Note: the PDK is modified. The flow below ran on ASAP7 with modified .lib files, in which the cells' delays, pin capacitances and power were randomly rescaled. The results are therefore not those of the original ASAP7. The other PDK files (.lef, .gds, wire RC) are unchanged.

### src/rtl/arbitro_senoide_pkg.sv
// senoide_pkg: shared float32 type, state encoding and zero constant for the sine arbiter.
package senoide_pkg;
  localparam int FLOAT_W = 32;
  typedef logic [FLOAT_W-1:0] float32_t;
  typedef enum logic [1:0] {S_IDLE, S_RUN, S_DRAIN} arb_state_t;
  localparam float32_t FLOAT_CERO = 32'h0;
endpackage

### src/rtl/arbitro_senoide_if.sv
// arbitro_senoide_if: requester-side request/result bus of the sine arbiter.
interface arbitro_senoide_if import senoide_pkg::*; #(parameter int N = 4);
  logic [N-1:0] req_valid, req_ready, res_valid;
  logic [N*FLOAT_W-1:0] req_data;
  float32_t res_data;
  modport master(output req_valid, req_data, input req_ready, res_valid, res_data);
  modport slave(input req_valid, req_data, output req_ready, res_valid, res_data);
endinterface

### src/rtl/arbitro_senoide_rr.sv
// arbitro_rr: one-hot grant over req, round-robin from ptr, or lowest-index-wins with ARBITRO_SENOIDE_PRIORIDAD_FIJA_EN.
module arbitro_rr #(parameter int N = 4) (
  input  logic [N-1:0]         req,
`ifndef ARBITRO_SENOIDE_PRIORIDAD_FIJA_EN
  input  logic [$clog2(N)-1:0] ptr,
`endif
  output logic [N-1:0]         gnt
);
`ifdef ARBITRO_SENOIDE_PRIORIDAD_FIJA_EN
  assign gnt = req & (~req + 1'b1);
`else
  logic [N-1:0] hi;
  // requests at or above ptr win first; otherwise wrap to the lowest index
  assign hi  = req & ({N{1'b1}} << ptr);
  assign gnt = |hi ? hi & (~hi + 1'b1) : req & (~req + 1'b1);
`endif
endmodule

### src/rtl/arbitro_senoide.sv
// arbitro_senoide: shares one fixed-latency sine core among N requesters with tagged result return.
// Build option: ARBITRO_SENOIDE_PRIORIDAD_FIJA_EN selects fixed priority instead of round-robin.
module arbitro_senoide import senoide_pkg::*; #(
  parameter int N       = 4,
  parameter int LATENCY = 4
) (
  input  logic                           clk,
  input  logic                           rst_n,
  input  logic                           en,
  arbitro_senoide_if.slave               bus,
  output float32_t                       sin_in,
  input  float32_t                       sin_out,
  output logic                           idle,
  output logic [$clog2(LATENCY+1)-1:0]   inflight
);
  localparam int PW = $clog2(N);
  localparam int IW = $clog2(LATENCY+1);
  arb_state_t state;
  logic [N-1:0] gnt;
  logic [PW-1:0] gidx;
  logic ok, issue, retire;
  logic [LATENCY-1:0] tag_v;
  logic [LATENCY-1:0][PW-1:0] tag_o;
  assign ok = rst_n && en && state != S_DRAIN;
`ifdef ARBITRO_SENOIDE_PRIORIDAD_FIJA_EN
  arbitro_rr #(.N(N)) u_rr (.req(bus.req_valid & {N{ok}}), .gnt(gnt));
`else
  logic [PW-1:0] ptr;
  arbitro_rr #(.N(N)) u_rr (.req(bus.req_valid & {N{ok}}), .ptr(ptr), .gnt(gnt));
  always_ff @(posedge clk or negedge rst_n)
    if (!rst_n) ptr <= '0;
    else if (issue) ptr <= gidx == PW'(N-1) ? '0 : gidx + 1'b1;
`endif
  assign bus.req_ready = gnt;
  assign issue  = |gnt;
  assign retire = tag_v[LATENCY-1];
  always_comb begin
    gidx   = '0;
    sin_in = FLOAT_CERO;
    for (int i = 0; i < N; i++)
      if (gnt[i]) begin
        gidx   = PW'(i);
        sin_in = bus.req_data[FLOAT_W*i +: FLOAT_W];
      end
  end
  // the last tag stage lines up with the core output of the same op
  assign bus.res_valid = retire ? N'(1) << tag_o[LATENCY-1] : '0;
  assign bus.res_data  = retire ? sin_out : FLOAT_CERO;
  assign idle = state == S_IDLE && inflight == '0;
  always_ff @(posedge clk or negedge rst_n)
    if (!rst_n) begin
      state    <= S_IDLE;
      inflight <= '0;
      tag_v    <= '0;
      tag_o    <= '0;
    end else begin
      inflight <= inflight + IW'(issue) - IW'(retire);
      tag_v    <= LATENCY'({tag_v, issue});
      tag_o    <= (LATENCY*PW)'({tag_o, gidx});
      state    <= state == S_IDLE ? (en && |bus.req_valid ? S_RUN : S_IDLE)
                : state == S_RUN  ? (!en ? S_DRAIN : (!(|bus.req_valid) && inflight == '0 ? S_IDLE : S_RUN))
                : (en ? S_RUN : (inflight == '0 ? S_IDLE : S_DRAIN));
    end
endmodule
### src/flat_wrapper.sv
// flat-port wrapper written by rule: the top's interface ports become plain ports
module arbitro_senoide_flat import senoide_pkg::*;
#(
  parameter int N       = 4,
  parameter int LATENCY = 4
)
  (clk, rst_n, en, sin_in, sin_out, idle, inflight, bus_req_valid, bus_req_data, bus_req_ready, bus_res_valid, bus_res_data);
  arbitro_senoide_if #(.N(N)) bus_i ();
  input  logic clk;
  input  logic rst_n;
  input  logic en;
  output float32_t sin_in;
  input  float32_t sin_out;
  output logic idle;
  output logic [$clog2(LATENCY+1)-1:0] inflight;
  input wire logic [$bits(bus_i.req_valid)-1:0] bus_req_valid;
  input wire logic [$bits(bus_i.req_data)-1:0] bus_req_data;
  output wire logic [$bits(bus_i.req_ready)-1:0] bus_req_ready;
  output wire logic [$bits(bus_i.res_valid)-1:0] bus_res_valid;
  output wire logic [$bits(bus_i.res_data)-1:0] bus_res_data;
  assign bus_i.req_valid = bus_req_valid;
  assign bus_i.req_data = bus_req_data;
  assign bus_req_ready = bus_i.req_ready;
  assign bus_res_valid = bus_i.res_valid;
  assign bus_res_data = bus_i.res_data;
  arbitro_senoide #(.N(N), .LATENCY(LATENCY)) u_core (.clk(clk), .rst_n(rst_n), .en(en), .bus(bus_i), .sin_in(sin_in), .sin_out(sin_out), .idle(idle), .inflight(inflight));
endmodule
### config.mk
export PLATFORM = asap7
export DESIGN_NAME = arbitro_senoide_flat
export DESIGN_NICKNAME = d
export VERILOG_FILES = /design/src/rtl/arbitro_senoide_pkg.sv /design/src/rtl/arbitro_senoide_if.sv /design/src/rtl/arbitro_senoide_rr.sv /design/src/rtl/arbitro_senoide.sv /design/src/flat_wrapper.sv
export SDC_FILE = /design/constraint.sdc
export NUM_CORES = 1
export LEC_CHECK = 0
export BUFFER_PORTS_ARGS = -buffer_cell BUFx4_ASAP7_75t_R
export CAP_MARGIN = 5
export CORE_ASPECT_RATIO = 0.9
export CORE_MARGIN = 2.5
export CORE_UTILIZATION = 32
export CORNER = TC
export DETAILED_ROUTE_END_ITERATION = 8
export PLACE_DENSITY = 0.76
export SYNTH_ARGS = -nofsm -noshare
export SYNTH_HDL_FRONTEND = slang
export SYNTH_SLANG_ARGS = --single-unit
export TC_NLDM_LIB_FILES = /design/modified/asap7sc7p5t_AO_RVT_TT_nldm_211120.lib /design/modified/asap7sc7p5t_INVBUF_RVT_TT_nldm_220122.lib /design/modified/asap7sc7p5t_OA_RVT_TT_nldm_211120.lib /design/modified/asap7sc7p5t_SIMPLE_RVT_TT_nldm_211120.lib /design/modified/asap7sc7p5t_SEQ_RVT_TT_nldm_220123.lib
### constraint.sdc
# times in ps, capacitances in fF
create_clock -name clk -period 240 [get_ports clk]
set_input_delay 12 -clock clk [delete_from_list [all_inputs] [get_ports clk]]
set_output_delay 12 -clock clk [all_outputs]
set_load 5 [all_outputs]
### asap7_excerpts/config.mk
# Excerpt of asap7/config.mk
# A value set with ?= is a default, which the design's own settings replace.
export DONT_USE_CELLS          = *x1p*_ASAP7* *xp*_ASAP7*
export DONT_USE_CELLS          += SDF* ICG*
export IO_PLACER_H             ?= M4
export IO_PLACER_V             ?= M5
export MIN_ROUTING_LAYER       ?= M2
export MIN_CLK_ROUTING_LAYER   ?= M4
export MAX_ROUTING_LAYER       ?= M7
### asap7_excerpts/tech.lef
# Excerpt of asap7/lef/asap7_tech_1x_201209.lef
LAYER M2
  TYPE ROUTING ;
  DIRECTION HORIZONTAL ;
  WIDTH 0.018 ;
  PITCH 0.045 0.036 ;
END M2
LAYER M3
  TYPE ROUTING ;
  DIRECTION VERTICAL ;
  PITCH 0.036 ;
  WIDTH 0.018 ;
END M3
LAYER M4
  TYPE ROUTING ;
  DIRECTION HORIZONTAL ;
  PITCH 0.048 ;
  WIDTH 0.024 ;
END M4
LAYER M5
  TYPE ROUTING ;
  DIRECTION VERTICAL ;
  PITCH 0.048 ;
  WIDTH 0.024 ;
END M5
LAYER M6
  TYPE ROUTING ;
  DIRECTION HORIZONTAL ;
  PITCH 0.064 ;
  WIDTH 0.032 ;
END M6
LAYER M7
  TYPE ROUTING ;
  DIRECTION VERTICAL ;
  PITCH 0.064 ;
  WIDTH 0.032 ;
  TYPE ROUTING ;
  DIRECTION VERTICAL ;
END M7
# Excerpt of asap7/lef/asap7sc7p5t_28_R_1x_220121a.lef
SITE asap7sc7p5t
  CLASS CORE ;
  SIZE 0.054 BY 0.270 ;
END asap7sc7p5t
### asap7_excerpts/setRC.tcl
# Excerpt of asap7/setRC.tcl
# kohm/um and fF/um, for estimates until the routed wires are extracted.
set_layer_rc -layer M2 -resistance 4.62311E-02 -capacitance 1.84542E-01
set_layer_rc -layer M3 -resistance 3.63251E-02 -capacitance 1.53955E-01
set_layer_rc -layer M4 -resistance 2.03083E-02 -capacitance 1.89434E-01
set_layer_rc -layer M5 -resistance 1.93005E-02 -capacitance 1.71593E-01
set_layer_rc -layer M6 -resistance 1.18619E-02 -capacitance 1.76146E-01
set_layer_rc -layer M7 -resistance 1.25311E-02 -capacitance 1.47030E-01
set_wire_rc -signal -resistance 3.23151E-02 -capacitance 1.73323E-01
set_wire_rc -clock -resistance 5.13971E-02 -capacitance 1.44549E-01
### asap7_excerpts/modified/cells.lib
/* modified .lib: these are not the original PDK's values */
/* An excerpt, not the whole library; the values are the modified ones that the flow read. Cells:
   for some kinds of gate, the type with the most total area after synthesis of the first run. Some
   cells of the worst setup path after synthesis of the first run are included. Some of that path's
   arcs have their delay table, with only the index points near the path's slews and loads. Of an
   arc's conditions, only those that set its delay on the path are kept. The other tables are
   samples, cut to their first index points. All files have the units and conditions of the first.
   Everything else is left out. */
/* /design/modified/asap7sc7p5t_AO_RVT_TT_nldm_211120.lib (modified) */
library (asap7sc7p5t_AO_RVT_TT_nldm_211120) {
  delay_model : table_lookup;
  capacitive_load_unit (1,ff);
  leakage_power_unit : "1pW";
  time_unit : "1ps";
  voltage_unit : "1V";
  nom_voltage : 0.7;
  lu_table_template (delay_template_7x7_x1) {
    variable_1 : input_net_transition;
    variable_2 : total_output_net_capacitance;
  }
  power_lut_template (power_template_7x7_x1) {
    variable_1 : input_transition_time;
    variable_2 : total_output_net_capacitance;
  }
  cell (AO222x2_ASAP7_75t_R) {
    area : 0.17496;
    leakage_power () {
      value : 162.028;
    }
    pin (Y) {
      direction : output;
      function : "(A1 * A2) + (B1 * B2) + (C1 * C2)";
      max_capacitance : 92.16;
      internal_power () {
        related_pin : "C2";
        when : "(!A1 * !A2 * !B1 * !B2 * C1)";
        rise_power (power_template_7x7_x1) {
          index_1 ("5, 10");
          index_2 ("1.44, 2.88, 5.76");
          values ( \
            "0.189132, 0.197312, 0.206649", \
            "0.18678, 0.194582, 0.203747" \
          );
        }
      }
    }
    pin (A1) {
      direction : input;
      capacitance : 0.515081;
      rise_capacitance : 0.508317;
      fall_capacitance : 0.515081;
    }
    pin (A2) {
      direction : input;
      capacitance : 0.483786;
      rise_capacitance : 0.48378;
      fall_capacitance : 0.483786;
    }
    pin (B1) {
      direction : input;
      capacitance : 0.511734;
      rise_capacitance : 0.505497;
      fall_capacitance : 0.511734;
    }
    pin (B2) {
      direction : input;
      capacitance : 0.469103;
      rise_capacitance : 0.469103;
      fall_capacitance : 0.467919;
    }
    pin (C1) {
      direction : input;
      capacitance : 0.553795;
      rise_capacitance : 0.553795;
      fall_capacitance : 0.552949;
    }
    pin (C2) {
      direction : input;
      capacitance : 0.51304;
      rise_capacitance : 0.51304;
      fall_capacitance : 0.50628;
    }
  }
  cell (AO32x1_ASAP7_75t_R) {
    area : 0.11664;
    pin (Y) {
      direction : output;
      function : "(A1 * A2 * A3) + (B1 * B2)";
      max_capacitance : 46.08;
      timing () {
        related_pin : "B2";
        timing_sense : positive_unate;
        timing_type : combinational;
        when : "(A1 * A2 * !A3 * B1)";
        cell_fall (delay_template_7x7_x1) {
          index_1 ("5, 10");
          index_2 ("0.72, 1.44");
          values ( \
            "16.8984, 18.9471", \
            "17.7682, 19.7977" \
          );
        }
      }
    }
    pin (A1) {
      direction : input;
      capacitance : 0.472255;
      rise_capacitance : 0.4686;
      fall_capacitance : 0.472255;
    }
    pin (A2) {
      direction : input;
      capacitance : 0.39186;
      rise_capacitance : 0.39186;
      fall_capacitance : 0.388391;
    }
    pin (A3) {
      direction : input;
      capacitance : 0.437407;
      rise_capacitance : 0.437407;
      fall_capacitance : 0.433388;
    }
    pin (B1) {
      direction : input;
      capacitance : 0.416468;
      rise_capacitance : 0.416468;
      fall_capacitance : 0.416455;
    }
    pin (B2) {
      direction : input;
      capacitance : 0.377065;
      rise_capacitance : 0.377065;
      fall_capacitance : 0.371746;
    }
  }
}
/* /design/modified/asap7sc7p5t_INVBUF_RVT_TT_nldm_220122.lib (modified) */
library (asap7sc7p5t_INVBUF_RVT_TT_nldm_211120) {
  lu_table_template (delay_template_7x7_x1) {
    variable_1 : input_net_transition;
    variable_2 : total_output_net_capacitance;
  }
  cell (BUFx2_ASAP7_75t_R) {
    area : 0.0729;
    leakage_power () {
      value : 109.141;
    }
    pin (Y) {
      direction : output;
      function : "A";
      max_capacitance : 92.16;
    }
    pin (A) {
      direction : input;
      capacitance : 0.528936;
      rise_capacitance : 0.528936;
      fall_capacitance : 0.528888;
    }
  }
  cell (BUFx6f_ASAP7_75t_R) {
    area : 0.1458;
    pin (Y) {
      direction : output;
      function : "A";
      max_capacitance : 184.32;
      timing () {
        related_pin : "A";
        timing_sense : positive_unate;
        timing_type : combinational;
        cell_fall (delay_template_7x7_x1) {
          index_1 ("5, 10, 20, 40");
          index_2 ("2.88, 5.76");
          values ( \
            "12.8432, 14.6645", \
            "14.3255, 16.1483", \
            "17.2209, 19.0179", \
            "22.0917, 23.9779" \
          );
        }
      }
    }
    pin (A) {
      direction : input;
      capacitance : 1.19084;
      rise_capacitance : 1.18967;
      fall_capacitance : 1.19084;
    }
  }
  cell (INVx1_ASAP7_75t_R) {
    area : 0.04374;
    leakage_power () {
      value : 29.6721;
    }
    pin (Y) {
      direction : output;
      function : "!A";
      max_capacitance : 46.08;
      timing () {
        related_pin : "A";
        timing_sense : negative_unate;
        timing_type : combinational;
        cell_rise (delay_template_7x7_x1) {
          index_1 ("5, 10");
          index_2 ("0.72, 1.44");
          values ( \
            "4.55872, 6.49523", \
            "5.74158, 7.66649" \
          );
        }
      }
    }
    pin (A) {
      direction : input;
      capacitance : 0.557935;
      rise_capacitance : 0.557935;
      fall_capacitance : 0.557682;
    }
  }
}
/* /design/modified/asap7sc7p5t_OA_RVT_TT_nldm_211120.lib (modified) */
library (asap7sc7p5t_OA_RVT_TT_nldm_211120) {
  lu_table_template (delay_template_7x7_x1) {
    variable_1 : input_net_transition;
    variable_2 : total_output_net_capacitance;
  }
  cell (OA211x2_ASAP7_75t_R) {
    area : 0.11664;
    leakage_power () {
      value : 95.0676;
    }
    pin (Y) {
      direction : output;
      function : "(A1 * B * C) + (A2 * B * C)";
      max_capacitance : 92.16;
    }
    pin (A1) {
      direction : input;
      capacitance : 0.439283;
      rise_capacitance : 0.434811;
      fall_capacitance : 0.439283;
    }
    pin (A2) {
      direction : input;
      capacitance : 0.465217;
      rise_capacitance : 0.464986;
      fall_capacitance : 0.465217;
    }
    pin (B) {
      direction : input;
      capacitance : 0.354431;
      rise_capacitance : 0.354431;
      fall_capacitance : 0.348794;
    }
    pin (C) {
      direction : input;
      capacitance : 0.364009;
      rise_capacitance : 0.364009;
      fall_capacitance : 0.35627;
    }
  }
  cell (OAI21x1_ASAP7_75t_R) {
    area : 0.11664;
    pin (Y) {
      direction : output;
      function : "(!A1 * !A2) + (!B)";
      max_capacitance : 46.08;
      timing () {
        related_pin : "A2";
        timing_sense : negative_unate;
        timing_type : combinational;
        cell_fall (delay_template_7x7_x1) {
          index_1 ("10, 20");
          index_2 ("0.72, 1.44");
          values ( \
            "5.30722, 6.52958", \
            "6.44908, 7.8289" \
          );
        }
      }
    }
    pin (A1) {
      direction : input;
      capacitance : 1.00116;
      rise_capacitance : 1.00116;
      fall_capacitance : 0.987345;
    }
    pin (A2) {
      direction : input;
      capacitance : 0.857247;
      rise_capacitance : 0.857247;
      fall_capacitance : 0.85718;
    }
    pin (B) {
      direction : input;
      capacitance : 1.12562;
      rise_capacitance : 1.1237;
      fall_capacitance : 1.12562;
    }
  }
}
/* /design/modified/asap7sc7p5t_SIMPLE_RVT_TT_nldm_211120.lib (modified) */
library (asap7sc7p5t_SIMPLE_RVT_TT_nldm_211120) {
  lu_table_template (delay_template_7x7_x1) {
    variable_1 : input_net_transition;
    variable_2 : total_output_net_capacitance;
  }
  power_lut_template (power_template_7x7_x1) {
    variable_1 : input_transition_time;
    variable_2 : total_output_net_capacitance;
  }
  cell (AND2x2_ASAP7_75t_R) {
    area : 0.08748;
    leakage_power () {
      value : 100.357;
    }
    pin (Y) {
      direction : output;
      function : "(A * B)";
      max_capacitance : 92.16;
      timing () {
        related_pin : "A";
        timing_sense : positive_unate;
        timing_type : combinational;
        cell_fall (delay_template_7x7_x1) {
          index_1 ("5, 10");
          index_2 ("1.44, 2.88, 5.76");
          values ( \
            "17.393, 20.1178, 24.7445", \
            "18.9008, 21.7097, 26.2698" \
          );
        }
      }
      internal_power () {
        related_pin : "B";
        rise_power (power_template_7x7_x1) {
          index_1 ("5, 10");
          index_2 ("1.44, 2.88, 5.76");
          values ( \
            "0.178599, 0.186684, 0.194964", \
            "0.175149, 0.183146, 0.191615" \
          );
        }
      }
    }
    pin (A) {
      direction : input;
      capacitance : 0.502659;
      rise_capacitance : 0.502659;
      fall_capacitance : 0.488907;
    }
    pin (B) {
      direction : input;
      capacitance : 0.547375;
      rise_capacitance : 0.547066;
      fall_capacitance : 0.547375;
    }
  }
  cell (FAx1_ASAP7_75t_R) {
    area : 0.20412;
    leakage_power () {
      value : 203.701;
    }
    pin (CON) {
      direction : output;
      function : "(!A * !B) + (!A * !CI) + (!B * !CI)";
      max_capacitance : 46.08;
      timing () {
        related_pin : "CI";
        timing_sense : negative_unate;
        timing_type : combinational;
        when : "(!A * B)";
        cell_rise (delay_template_7x7_x1) {
          index_1 ("5, 10, 20");
          index_2 ("0.72, 1.44");
          values ( \
            "14.4528, 18.9999", \
            "15.6564, 20.1845", \
            "18.0104, 22.6066" \
          );
        }
      }
    }
    pin (SN) {
      direction : output;
      function : "(A * B * !CI) + (A * !B * CI) + (!A * B * CI) + (!A * !B * !CI)";
      max_capacitance : 46.08;
    }
    pin (A) {
      direction : input;
      capacitance : 1.75388;
      rise_capacitance : 1.75036;
      fall_capacitance : 1.75388;
    }
    pin (B) {
      direction : input;
      capacitance : 1.91684;
      rise_capacitance : 1.91603;
      fall_capacitance : 1.91684;
    }
    pin (CI) {
      direction : input;
      capacitance : 1.43468;
      rise_capacitance : 1.43261;
      fall_capacitance : 1.43468;
    }
  }
  cell (NAND2x1_ASAP7_75t_R) {
    area : 0.08748;
    leakage_power () {
      value : 42.8807;
    }
    pin (Y) {
      direction : output;
      function : "(!A) + (!B)";
      max_capacitance : 46.08;
      timing () {
        related_pin : "A";
        timing_sense : negative_unate;
        timing_type : combinational;
        cell_rise (delay_template_7x7_x1) {
          index_1 ("5, 10");
          index_2 ("0.72, 1.44");
          values ( \
            "9.6507, 12.4074", \
            "11.246, 14.0932" \
          );
        }
      }
    }
    pin (A) {
      direction : input;
      capacitance : 0.851557;
      rise_capacitance : 0.851557;
      fall_capacitance : 0.820415;
    }
    pin (B) {
      direction : input;
      capacitance : 0.851685;
      rise_capacitance : 0.850405;
      fall_capacitance : 0.851685;
    }
  }
  cell (NOR2x1_ASAP7_75t_R) {
    area : 0.08748;
    leakage_power () {
      value : 44.3139;
    }
    pin (Y) {
      direction : output;
      function : "(!A * !B)";
      max_capacitance : 46.08;
      timing () {
        related_pin : "A";
        timing_sense : negative_unate;
        timing_type : combinational;
        cell_rise (delay_template_7x7_x1) {
          index_1 ("5, 10, 20");
          index_2 ("0.72, 1.44");
          values ( \
            "7.21701, 9.39869", \
            "8.38622, 10.5851", \
            "10.2426, 12.6894" \
          );
        }
      }
    }
    pin (A) {
      direction : input;
      capacitance : 0.931265;
      rise_capacitance : 0.896281;
      fall_capacitance : 0.931265;
    }
    pin (B) {
      direction : input;
      capacitance : 0.945977;
      rise_capacitance : 0.945977;
      fall_capacitance : 0.94368;
    }
  }
  cell (OR3x1_ASAP7_75t_R) {
    area : 0.08748;
    leakage_power () {
      value : 84.9564;
    }
    pin (Y) {
      direction : output;
      function : "(A) + (B) + (C)";
      max_capacitance : 46.08;
    }
    pin (A) {
      direction : input;
      capacitance : 0.508698;
      rise_capacitance : 0.508698;
      fall_capacitance : 0.506894;
    }
    pin (B) {
      direction : input;
      capacitance : 0.475633;
      rise_capacitance : 0.465899;
      fall_capacitance : 0.475633;
    }
    pin (C) {
      direction : input;
      capacitance : 0.475879;
      rise_capacitance : 0.465237;
      fall_capacitance : 0.475879;
    }
  }
  cell (OR4x1_ASAP7_75t_R) {
    area : 0.10206;
    pin (Y) {
      direction : output;
      function : "(A) + (B) + (C) + (D)";
      max_capacitance : 46.08;
      timing () {
        related_pin : "D";
        timing_sense : positive_unate;
        timing_type : combinational;
        cell_fall (delay_template_7x7_x1) {
          index_1 ("5, 10, 20");
          index_2 ("0.72, 1.44");
          values ( \
            "28.239, 31.3735", \
            "29.0171, 32.142", \
            "30.4527, 33.5936" \
          );
        }
      }
    }
    pin (A) {
      direction : input;
      capacitance : 0.51271;
      rise_capacitance : 0.51271;
      fall_capacitance : 0.509548;
    }
    pin (B) {
      direction : input;
      capacitance : 0.474595;
      rise_capacitance : 0.465324;
      fall_capacitance : 0.474595;
    }
    pin (C) {
      direction : input;
      capacitance : 0.471088;
      rise_capacitance : 0.461845;
      fall_capacitance : 0.471088;
    }
    pin (D) {
      direction : input;
      capacitance : 0.48782;
      rise_capacitance : 0.477121;
      fall_capacitance : 0.48782;
    }
  }
  cell (TIEHIx1_ASAP7_75t_R) {
    area : 0.04374;
    leakage_power () {
      value : 0.84176;
    }
    pin (H) {
      direction : output;
      function : "1";
    }
  }
  cell (XNOR2x2_ASAP7_75t_R) {
    area : 0.16038;
    leakage_power () {
      value : 236.537;
    }
    pin (Y) {
      direction : output;
      function : "(A * B) + (!A * !B)";
      max_capacitance : 92.16;
      timing () {
        related_pin : "A";
        timing_sense : negative_unate;
        timing_type : combinational;
        when : "!B";
        cell_fall (delay_template_7x7_x1) {
          index_1 ("10, 20, 40");
          index_2 ("1.44, 2.88, 5.76");
          values ( \
            "36.1418, 39.8454, 45.886", \
            "39.31, 42.998, 49.0445", \
            "44.0643, 47.7572, 53.8114" \
          );
        }
      }
    }
    pin (A) {
      direction : input;
      capacitance : 0.787851;
      rise_capacitance : 0.784398;
      fall_capacitance : 0.787851;
    }
    pin (B) {
      direction : input;
      capacitance : 0.761682;
      rise_capacitance : 0.761682;
      fall_capacitance : 0.676974;
    }
  }
}
/* /design/modified/asap7sc7p5t_SEQ_RVT_TT_nldm_220123.lib (modified) */
library (asap7sc7p5t_SEQ_RVT_TT_nldm_220123) {
  lu_table_template (delay_template_7x7) {
    variable_1 : input_net_transition;
    variable_2 : total_output_net_capacitance;
  }
  power_lut_template (passive_power_template_7x1) {
    variable_1 : input_transition_time;
  }
  cell (DFFASRHQNx1_ASAP7_75t_R) {
    area : 0.37908;
    leakage_power () {
      value : 230.844;
    }
    pin (QN) {
      direction : output;
      function : "IQN";
      max_capacitance : 46.08;
      timing () {
        related_pin : "CLK";
        timing_sense : non_unate;
        timing_type : rising_edge;
        cell_rise (delay_template_7x7) {
          index_1 ("5, 10");
          index_2 ("0.72, 1.44");
          values ( \
            "35.3873, 38.9661", \
            "36.5774, 40.155" \
          );
        }
      }
    }
    pin (CLK) {
      direction : input;
      capacitance : 0.328658;
      rise_capacitance : 0.328658;
      fall_capacitance : 0.327378;
      internal_power () {
        when : "(!D * !RESETN * !SETN * !QN)";
        rise_power (passive_power_template_7x1) {
          index_1 ("5, 10, 20");
          values ( \
            "0.357799, 0.353905, 0.347366" \
          );
        }
      }
    }
    pin (D) {
      direction : input;
      capacitance : 0.398792;
      rise_capacitance : 0.398792;
      fall_capacitance : 0.396716;
    }
    pin (RESETN) {
      direction : input;
      capacitance : 0.525251;
      rise_capacitance : 0.525251;
      fall_capacitance : 0.5235;
    }
    pin (SETN) {
      direction : input;
      capacitance : 0.766409;
      rise_capacitance : 0.76484;
      fall_capacitance : 0.766409;
    }
    ff (IQN,IQNN) {
      clear : "!SETN";
      clocked_on : "CLK";
      next_state : "!D";
      preset : "!RESETN";
    }
  }
}
The following results are with the modified .lib, not the original.
Cells and area after synthesis of the first run, for the excerpt's cell types
Cells by type
  DFFASRHQNx1: number 19, area of all instances 7.203 um^2
  AO222x2: number 32, area of all instances 5.599 um^2
  AND2x2: number 36, area of all instances 3.149 um^2
  BUFx2: number 19, area of all instances 1.385 um^2
  INVx1: number 22, area of all instances 0.962 um^2
  BUFx6f: number 3, area of all instances 0.437 um^2
  NOR2x1: number 5, area of all instances 0.437 um^2
  OA211x2: number 3, area of all instances 0.350 um^2
  OR3x1: number 4, area of all instances 0.350 um^2
  XNOR2x2: number 2, area of all instances 0.321 um^2
  OAI21x1: number 2, area of all instances 0.233 um^2
  FAx1: number 1, area of all instances 0.204 um^2
  NAND2x1: number 2, area of all instances 0.175 um^2
  AO32x1: number 1, area of all instances 0.117 um^2
  OR4x1: number 1, area of all instances 0.102 um^2
  TIEHIx1: number 1, area of all instances 0.044 um^2
  other types (9): number 52, area of all instances 4.899 um^2
  total: number 205, area of all instances 25.967 um^2

Worst setup path after synthesis of the first run, arc by arc
Ideal clock, no wire load.
Start of the path
  kind: flip-flop to flip-flop
  clock arrival at the launching flip-flop: 0.0 ps
Arc by arc
  DFFASRHQNx1: timing arc CLK->QN, edges rise->rise, slew at the input 0.0 ps, output load 1.19 fF, arc delay 36.5 ps, arrival at the output 36.5 ps
  BUFx6f: timing arc A->Y, edges rise->rise, slew at the input 16.4 ps, output load 5.71 fF, arc delay 16.9 ps, arrival at the output 53.5 ps
  OAI21x1: timing arc A2->Y, edges rise->fall, slew at the input 10.4 ps, output load 1.43 fF, arc delay 6.6 ps, arrival at the output 60.0 ps
  OA211x2: timing arc C->Y, edges fall->fall, slew at the input 9.5 ps, output load 0.93 fF, arc delay 21.5 ps, arrival at the output 81.5 ps
  AO32x1: timing arc B2->Y, edges fall->fall, slew at the input 8.0 ps, output load 1.19 fF, arc delay 18.8 ps, arrival at the output 100.3 ps
  BUFx6f: timing arc A->Y, edges fall->fall, slew at the input 8.9 ps, output load 5.27 fF, arc delay 15.5 ps, arrival at the output 115.8 ps
  OR4x1: timing arc D->Y, edges fall->fall, slew at the input 8.6 ps, output load 1.19 fF, arc delay 30.9 ps, arrival at the output 146.6 ps
  BUFx6f: timing arc A->Y, edges fall->fall, slew at the input 13.4 ps, output load 2.10 fF, arc delay 14.8 ps, arrival at the output 161.5 ps
  AND2x2: timing arc A->Y, edges fall->fall, slew at the input 5.8 ps, output load 1.43 fF, arc delay 17.6 ps, arrival at the output 179.1 ps
  FAx1: timing arc CI->CON, edges fall->rise, slew at the input 8.7 ps, output load 0.78 fF, arc delay 15.7 ps, arrival at the output 194.8 ps
  XNOR2x2: timing arc A->Y, edges rise->fall, slew at the input 29.2 ps, output load 0.40 fF, arc delay 38.8 ps, arrival at the output 233.7 ps
End of the path
  arrival: 233.7 ps
  required time: 234.2 ps
  slack: 0.5 ps

The following results are with the modified .lib, not the original.
==> results of run 1 <==
Yosys cell counts, drive strengths merged:
| cell type | instances |
|---|---|
| TIEHI | 1 |
| XOR2 | 2 |
| FA | 1 |
| XNOR2 | 2 |
| OR2 | 2 |
| OA211 | 3 |
| OA21 | 3 |
| NOR3 | 1 |
| AO21 | 34 |
| OR3 | 4 |
| NAND2 | 2 |
| AND2 | 36 |
| AND3 | 7 |
| AND4 | 1 |
| INV | 22 |
| NOR2 | 5 |
| AO32 | 1 |
| OAI21 | 2 |
| DFFASRHQN | 19 |
| AO222 | 32 |
| AOI21 | 2 |
| BUF | 22 |
| OR4 | 1 |
worst paths after layout:
| check | endpoint | slack (ps) | depth (start not counted) |
|---|---|---|---|
| worst max-delay path | sin_in[14] | -3 | 7 |
| worst max register to register | u_core.inflight[2] | 0.8 | 8 |
| worst min-delay path | u_core.state[1] | 6 | 4 |
| min in group asynchronous | u_core.tag_v[0] | 8 | 3 |
| max in group asynchronous | u_core.tag_v[1] | 219 | 3 |
| worst min register to register | u_core.tag_o[7] | 30 | 1 |
cell families after synthesis:
| family | after synthesis | synth area share |
|---|---|---|
| compound gates | 77 | 0.378 |
| simple gates | 59 | 0.203 |
| buf+inv | 44 | 0.107 |
| flops | 19 | 0.277 |
| xor+xnor | 4 | 0.0253 |
| fa+ha+maj | 1 | 0.00786 |
| other cells | 1 | 0.00168 |
critical path: stages (launching register included):
cell and delay (ps):
DFFASRHQNx1 54, AND2x4 25, OAI21x1 9, AND4x2 39
BUFx6f 22, AO222x2 16, AO21x1 9, BUFx4f 17
final cells by class:
type	count	area (µm²)	area share
tie cells	19	0.831	0.0151
clock inverters	1	0.0729	0.00132
repair buffers	260	27.9	0.507
multi-input cells	141	16.1	0.293
flip-flops and latches	19	7.20	0.131
inverters	22	0.962	0.0175
well taps	60	1.75	0.0318
clock buffers	3	0.219	0.00397
metal layers:
metal,vias to the layer above,routed length (µm)
M1,1260,-
M5,4,262
M7,-,0
M6,2,0
M3,356,480
M2,1655,423
M4,134,421
power breakdown:
group          total [W]  internal [W]  switching [W]  leakage [nW]
logic           0.000634      0.000381       0.000253          47.5
registers       0.000177      0.000153      0.0000248          2.46
clock network  0.0000433     0.0000185      0.0000247         0.208
sequential cells by signal, summed over array words and instances (netlist names):
| signal | count |
|---|---|
| u_core.tag_v | 4 |
| u_core.state | 2 |
| u_core.tag_o | 8 |
| u_core.inflight | 3 |
| u_core.ptr | 2 |
metrics by stage:
stage	total power, W	util
floorplan	0.000541	-
global placement	0.000761	0.677
detailed placement	0.000763	0.677
CTS	0.000832	0.698
global route	0.000880	0.720
finish	0.000854	0.720
what timing repair did:
| item | in CTS | in global routing |
|---|---|---|
| hold buffers | 2 | 0 |
| cloned | 1 | 2 |
| setup buffers | 3 | 5 |
| pin swaps | 0 | 7 |
| resized for setup | 47 | 31 |
| hold endpoints to repair | 21 | 0 |
| setup endpoints to repair | 34 | 32 |
==> metrics.txt, run 1 <==
setup violators final 32; total grt overflow 0; Worst IR Drop VDD 7.32 mV; antenna-violating nets left 0; flops & latches, synth 19; Worst setup SP type register; H-tree levels 1; Worst Hold Class in2reg; Cell Area, Synth 26.0 µm²; Final Non-Filler Cells 525; M4 Usage GRT 0.129; placed insts 508; die footprint 196 µm²; clock slew at reported path FFs 24 ps; TritonCTS clock tree done; most frequent cells in the layout BUFx4 (210), AND2x2 (35), AO21x1 (34); Placer Congestion 0.579; fin worst setup slack -3.07 ps; Final nets 634; Post-Synthesis Cells 205; Placement Setup Slack 11.7 ps; Max FO, Critical Path 15; pins over their slew limit 0; layer with the highest usage M2; P&R area growth vs syn 112%; Inserted Clock Buffers 3; top area cells in the synthesized netlist DFFASRHQNx1 (28%), AO222x2 (22%), AND2x2 (12%), AO21x1 (11%), BUFx2 (5.3%); Synth area leader DFFASRHQNx1; min cycle time layout 243 ps; via count 3411; fill count 396; first-pass GRT wire length 2.15 mm; Root Buffer BUFx2; commonest non-fill, non-tap cell in the layout BUFx4; clock buffer depth 2; Area after DPL 51.8 µm²; Antenna diodes 0; failing checks setup timing; synth warn 1; Initial Util 0.339; critical path arrival 231 ps; Worst-Margin Slew 79.9 ps; final instance area 55.1 µm²; WP data required 228 ps; WL/cell 3.02 µm; HPWL after DPL 1.39 mm; num ports 243; CP Capture Type primary output; final wirelength 1.59 mm; clock skew 3.40 ps; Total Routing Usage GR 0.0912; Remaining DRCs 0; Via-to-Cell Ratio 6.50; Hold Startpoint en; Max Cap Viol 0; maximum clock frequency 4110 MHz; Skew-Pair Late Insertion Delay 35 ps; RSZ-0062 raised after global routing true; setup_tns -56.1 ps; status finished, violations left; fin crit share 1.01; Die Ht 13.5 µm; crit path kind reg2out; layout cell share with drive strength beyond 1 0.742; Hold WS 5.64 ps; Rows 30; Distinct cells, synth 25; Pwr Density 15500 mW/mm²; GRT M2 Usage 0.137; Initial DRT Pass Iterations 2; CTS sink cnt 19; crit path launch u_core.ptr[0]; core region area 76.5 µm²; P_leak 50.1 nW; share of the synthesized area in the top cell type 0.277; source of the worst register-to-register timing path u_core.ptr[0]; Iteration-0 DRC Markers 87; Die W 14.5 µm; largest net degree at the start of global routing 37; Final Hold Viols 0; PortBufs 242; GR Util M3 0.120; sequential area share after synthesis 0.277; synthesized area per cell 0.127 µm²; vias in the first global route 3353; Slew headroom 0.750
(Power assumes the default switching activity.)
==> inputs of run 2 (changes only) <==
==> constraint.sdc (replaced) <==
# times in ps, capacitances in fF
create_clock -name clk -period 240 [get_ports clk]
set_input_delay 12 -clock clk [delete_from_list [all_inputs] [get_ports clk]]
set_output_delay 12 -clock clk [all_outputs]
set_load 2 [all_outputs]
The following results are with the modified .lib, not the original.
==> run 2 against run 1 <==
Compared with the run above:
- power shrank 10%
- clock power hardly changed
- wire length up 1.1%
- worst hold slack better by 0.99 ps
- the run still ends with setup timing unresolved
- maximum frequency rose by 0.90%
- worst setup slack better by 2.2 ps
- die area did not move
- non-clock buffer count down 1
- critical endpoint is now sin_in[21]
- critical path depth did not move
- cell count fell by 0.19%
- global-route usage is 0.14 points higher
- register-to-register slack gained 12 ps
==> metrics.txt, run 2 (same netlist as run 1, synthesis figures left out) <==
pins over their slew limit 0 (unchanged); Worst-Margin Slew 73.3 ps (-6.62 ps); clock buffer depth 2 (unchanged); sw frac 0.292 (-0.0616); M4 Usage GRT 0.141 (+0.0118); sequential fraction of design power 0.231 (+0.023); P_leak 48.3 nW (-3.6%); Initial DRT Pass Iterations 4 (+2); Via-to-Cell Ratio 6.50 (about the same); min cycle time layout 241 ps (-2.18 ps); CTS sink cnt 19 (unchanged); Die W 14.5 µm (unchanged); critical path arrival 229 ps (-2 ps); WL/cell 3.06 µm (+1.3%); Max Cap Viol 0 (unchanged); largest net degree at the start of global routing 37 (unchanged); Switch Pwr 0.000224 W (-26%); Hold Startpoint en; Logic pwr share 0.713 (-0.029); Placement Setup Slack 19.0 ps (+7.33 ps); crit path kind reg2out; hold depth 4 (unchanged); Final Hold Viols 0 (unchanged); final wirelength 1.61 mm (+1.1%); Worst Hold Class in2reg; Root Buffer BUFx2; PortBufs 242 (unchanged); Rows 30 (unchanged); total grt overflow 0 (unchanged); clock share of power 0.056 (+0.005); crit path launch u_core.ptr[1]; source of the worst register-to-register timing path u_core.ptr[1]; layout cell share with drive strength beyond 1 0.744 (+0.00160); fill count 405 (+2.3%); GRT M2 Usage 0.127 (-0.0102); die footprint 196 µm² (unchanged); TritonCTS clock tree done; Remaining DRCs 0 (unchanged); Max FO, Critical Path 9 (-6); Worst setup SP type register; num ports 243 (unchanged); via count 3407 (-0.12%); crit-path cells INVx1 > OA211x2 > AO32x2 > BUFx10 > AO222x2 > AO21x1 > BUFx4; clock slew at reported path FFs 23 ps (about the same); layer with the highest usage M4; Placer Congestion 0.599 (+3.6%); Antenna diodes 0 (unchanged); HPWL after DPL 1.42 mm (+2.5%); H-tree levels 1 (unchanged); max reg flops 8 (unchanged); R2R setup slack 12 ps (+12 ps); Worst IR Drop VDD 6.94 mV (-5.2%); RSZ-0062 raised after global routing true; utilization after layout 0.710 (-0.0103); Slew headroom 0.771 (+0.0207); status finished, violations left; clock skew 2.92 ps (-0.480 ps); failing checks setup timing; vias in the first global route 3350 (-0.089%); Final nets 633 (-0.16%); Skew-Pair Late Insertion Delay 35 ps (about the same); GR Util M3 0.126 (+0.00586); first-pass GRT wire length 2.18 mm (+1.3%); slowest CP cell DFFASRHQNx1; Inserted Clock Buffers 3 (unchanged); commonest non-fill, non-tap cell in the layout BUFx4; fin crit share 1.00 (-0.00908); WP data required 228 ps (about the same); Die Ht 13.5 µm (unchanged); Initial Util 0.339 (unchanged); setup violators final 19 (-41%); r2r worst-path depth 7 (-1); antenna-violating nets left 0 (unchanged); P_int 0.000543 W (-1.7%); most flop-heavy register u_core.tag_o; most frequent cells in the layout BUFx4 (230), AND2x2 (35), AO21x1 (34); biggest regs u_core.tag_o (8), u_core.tag_v (4), u_core.inflight (3); Total Routing Usage GR 0.0926 (+0.00139); maximum clock frequency 4150 MHz (+0.90%); CP Capture Type primary output; Iteration-0 DRC Markers 101 (+16%); P&R area growth vs syn 109%; Max stage delay on crit path 52 ps (-2 ps); core region area 76.5 µm² (unchanged); fin worst setup slack -0.888 ps (+2.18 ps); Pwr Density 14100 mW/mm² (-8.9%)
## run 2: path summary, 6_finish.rpt
check / to
min in group asynchronous: u_core.inflight[0]
max: sin_in[21]
min reg2reg: u_core.tag_o[5]
max in group asynchronous: u_core.tag_o[4]
min: u_core.state[1]
max reg2reg: u_core.inflight[2]
## run 2: layout make-up
type | count | area (µm²) | share of cell area
well taps | 60 | 1.75 | 0.0322
repair buffers | 259 | 27.2 | 0.501
multi-input cells | 141 | 16.0 | 0.295
tie cells | 19 | 0.831 | 0.0153
clock inverters | 1 | 0.0729 | 0.00134
flip-flops and latches | 19 | 7.20 | 0.133
inverters | 22 | 0.962 | 0.0177
clock buffers | 3 | 0.219 | 0.00403
## run 2: per-stage QoR
step	hold slack (ps)	area [µm²]	TNS (ps)	cells	power [W]
2_1_floorplan	-2.60	26.8	0	223	0.000466
3_3_place_gp	30.3	52.0	0	509	0.000690
3_5_place_dp	30.6	52.0	0	509	0.000694
4_1_cts	6.23	53.1	-1.65	518	0.000752
5_1_grt	6.26	54.3	-116	524	0.000794
6_report	6.62	54.3	-9.86	524	0.000767
## run 2: per-layer routing
metal  wire length [µm]  up-vias
M7                    0        -
M6                    0       10
M1                    -     1258
M2                  406     1630
M4                  445      136
M5                  261       12
M3                  491      361
## run 2: repair_timing
item                       in CTS  in global routing
gates cloned                    1                  3
setup buffers                   2                  3
pin swaps                       1                  3
resized for setup              22                 27
hold buffers                    2                  0
setup endpoints to repair      33                 32
hold endpoints to repair       21                  0
## run 2: critical path: cells and delay by family (launching register included)
family	cells	cell delay, ps
buffers and inverters	3	56
AOI/OAI and AO/OA	4	82
DFF	1	52
## run 2: power groups by stage
stage,combinational (W),clock [W],sequential [W]
detailed placement,0.000513,0,0.000181
global placement,0.000510,0,0.000180
global route,0.000568,0.0000465,0.000180
floorplan,0.000291,0,0.000175
finish,0.000547,0.0000430,0.000177
CTS,0.000531,0.0000437,0.000177
==> inputs of run 3 (changes only) <==
Settings changed: PLACE_DENSITY 0.76 to 0.8.
The following results are with the modified .lib, not the original.
==> run 3 against run 2 <==
Compared with the run above:
- the run still ends with setup timing unresolved
- worst hold slack got worse by 0.49 ps
- clock power about the same
- power increased by 1.7%
- sequential share of layout area decreased by 0.17 points
- critical path depth unchanged
- core utilization increased by 0.90 points
- maximum frequency decreased by 1.9%
- combinational power increased by 2%
- register-to-register slack got worse by 4 ps
- clock skew increased by 0.38 ps
- sequential power about the same
- largest power group unchanged
- critical path type unchanged
- largest cell class unchanged
==> metrics.txt, run 3 (same netlist as run 1, synthesis figures left out) <==
status finished, violations left; failing checks setup timing; most flop-heavy register u_core.tag_o; pins over their slew limit 0 (unchanged); Max stage delay on crit path 54 ps (about the same); sw frac 0.293 (+0.000828); routed wl M4 441 µm (-0.90%); clock buffer depth 2 (unchanged); Placer Congestion 0.600 (about the same); TritonCTS clock tree done; critical path arrival 234 ps (+5 ps); Remaining DRCs 0 (unchanged); total grt overflow 0 (unchanged); Iteration-0 DRC Markers 77 (-24%); crit path launch u_core.ptr[0]; Worst setup SP type register; core region area 76.5 µm² (unchanged); Initial Util 0.339 (unchanged); fin worst setup slack -5.50 ps (-4.62 ps); WL/cell 3.08 µm (+0.43%); Total Routing Usage GR 0.0902 (-0.00240); fin crit share 1.02 (+0.0192); Final Hold Viols 0 (unchanged); P_leak 50.1 nW (+3.8%); largest net degree at the start of global routing 37 (unchanged); Skew-Pair Late Insertion Delay 35 ps (about the same); first-pass GRT wire length 2.13 mm (-2.1%); most frequent cells in the layout BUFx4 (217), AND2x2 (35), AO21x1 (34); vias in the first global route 3313 (-1.1%); max reg flops 8 (unchanged); layout cell share with drive strength beyond 1 0.744 (about the same); Inserted Clock Buffers 3 (unchanged); maximum clock frequency 4070 MHz (-1.9%); final wirelength 1.62 mm (+0.62%); min cycle time layout 246 ps (+4.62 ps); Rows 30 (unchanged); antenna-violating nets left 0 (unchanged); setup violators final 11 (-8); biggest regs u_core.tag_o (8), u_core.tag_v (4), u_core.inflight (3); GR Util M3 0.121 (-0.00508); wl on M2 407 µm (+0.25%); Final nets 634 (+0.16%); CTS sink cnt 19 (unchanged); WP data required 228 ps (about the same); slowest CP cell DFFASRHQNx1; RSZ-0062 raised after global routing true; Slew headroom 0.777 (+0.00600); Root Buffer BUFx2; M4 Usage GRT 0.134 (-0.00681); sequential fraction of design power 0.227 (-0.004); H-tree levels 1 (unchanged); r2r worst-path depth 7 (unchanged); Via-to-Cell Ratio 6.59 (+1.3%); CP Capture Type primary output; num ports 243 (unchanged); source of the worst register-to-register timing path u_core.ptr[1]; Die Ht 13.5 µm (unchanged); Critical Path Stages 7 (unchanged); layer with the highest usage M4; clock share of power 0.055 (about the same); Worst-Margin Slew 71.4 ps (-1.92 ps); Antenna diodes 0 (unchanged); Logic pwr share 0.718 (+0.005); commonest non-fill, non-tap cell in the layout BUFx4; via count 3458 (+1.5%); PortBufs 242 (unchanged); Switch Pwr 0.000229 W (+2.0%); Die W 14.5 µm (unchanged); clock skew 3.30 ps (+0.377 ps); HPWL after DPL 1.39 mm (-1.9%); P_int 0.000551 W (+1.6%); Max FO, Critical Path 18 (+9); Worst Hold Class in2async; WP buf/inv 2 (-1); utilization after layout 0.718 (+0.00895); GRT M2 Usage 0.130 (+0.00322); clock slew at reported path FFs 24 ps (about the same); Hold WS 6.13 ps (-0.487 ps); die footprint 196 µm² (unchanged); Worst IR Drop VDD 6.52 mV (-6.1%); Max Cap Viol 0 (unchanged); crit path kind reg2out; crit-path cells AND2x4 > OAI21x1 > AND4x2 > BUFx12f > AO222x2 > AO21x1 > BUFx4; Crit path max-delay family simple AND/OR/NAND/NOR gates; M3 WL post-DR 520 µm (+5.9%); Pwr Density 14200 mW/mm² (+0.43%); Initial DRT Pass Iterations 4 (unchanged); P&R area growth vs syn 112%
## run 3: worst reg2reg max path, stage by stage, from the launching register on
cell and delay, ps:
DFFASRHQNx1 52, OAI21x1 11, OA211x2 23, AO32x2 27, OR4x1 37, AND2x2 23, FAx1 17, XNOR2x2 40
## run 3: final cells by class
type                            count  area, µm²
Timing Repair Buffer              260       27.9
Tap cell                           60       1.75
Tie cell                           19      0.831
Sequential cell                    19       7.20
Inverter                           22      0.962
Multi-Input combinational cell    141       16.0
Clock inverter                      1     0.0729
Fill cell                         369       21.5
Clock buffer                        3      0.219
## run 3: path summary, 6_finish.rpt
path / endpoint / slack, ps
min: u_core.tag_o[1] / 6
max reg2reg: u_core.inflight[2] / 8
min reg2reg: u_core.tag_o[6] / 29
max: sin_in[30] / -6
min in group clk: u_core.state[1] / 8
max in group asynchronous: u_core.state[0] / 219
## run 3: timing repair
action,4_1_cts,5_1_grt
resized for setup,33,44
endpoints found under the setup margin,34,32
hold endpoints to repair,21,0
setup buffers,2,4
gates cloned,0,4
hold buffers,2,0
pin swaps,0,7
## run 3: power by group through the flow
stage	sequential, W	combinational [W]	clock, W
4_1_cts	0.000177	0.000531	0.0000441
2_1_floorplan	0.000175	0.000291	0
3_3_place_gp	0.000180	0.000506	0
6_report	0.000177	0.000560	0.0000431
5_1_grt	0.000180	0.000579	0.0000461
3_5_place_dp	0.000181	0.000510	0
## run 3: layer usage
layer / share of wire / up-vias
M7: 0 / -
M6: 0 / 2
M2: 0.25 / 1650
M5: 0.15 / 2
M3: 0.32 / 404
M4: 0.27 / 140
M1: - / 1260
## run 3: stage by stage
stage / setup TNS [ps] / setup WS [ps] / instance area (µm²) / total power, W / cells
2_1_floorplan: 0 / 0.541 / 26.8 / 0.000466 / 223
3_3_place_gp: 0 / 22.5 / 51.9 / 0.000687 / 509
3_5_place_dp: 0 / 17.0 / 51.9 / 0.000692 / 509
4_1_cts: -13.2 / -2.42 / 53.1 / 0.000752 / 517
5_1_grt: -124 / -8.67 / 55.0 / 0.000805 / 525
6_report: -21.7 / -5.50 / 55.0 / 0.000780 / 525
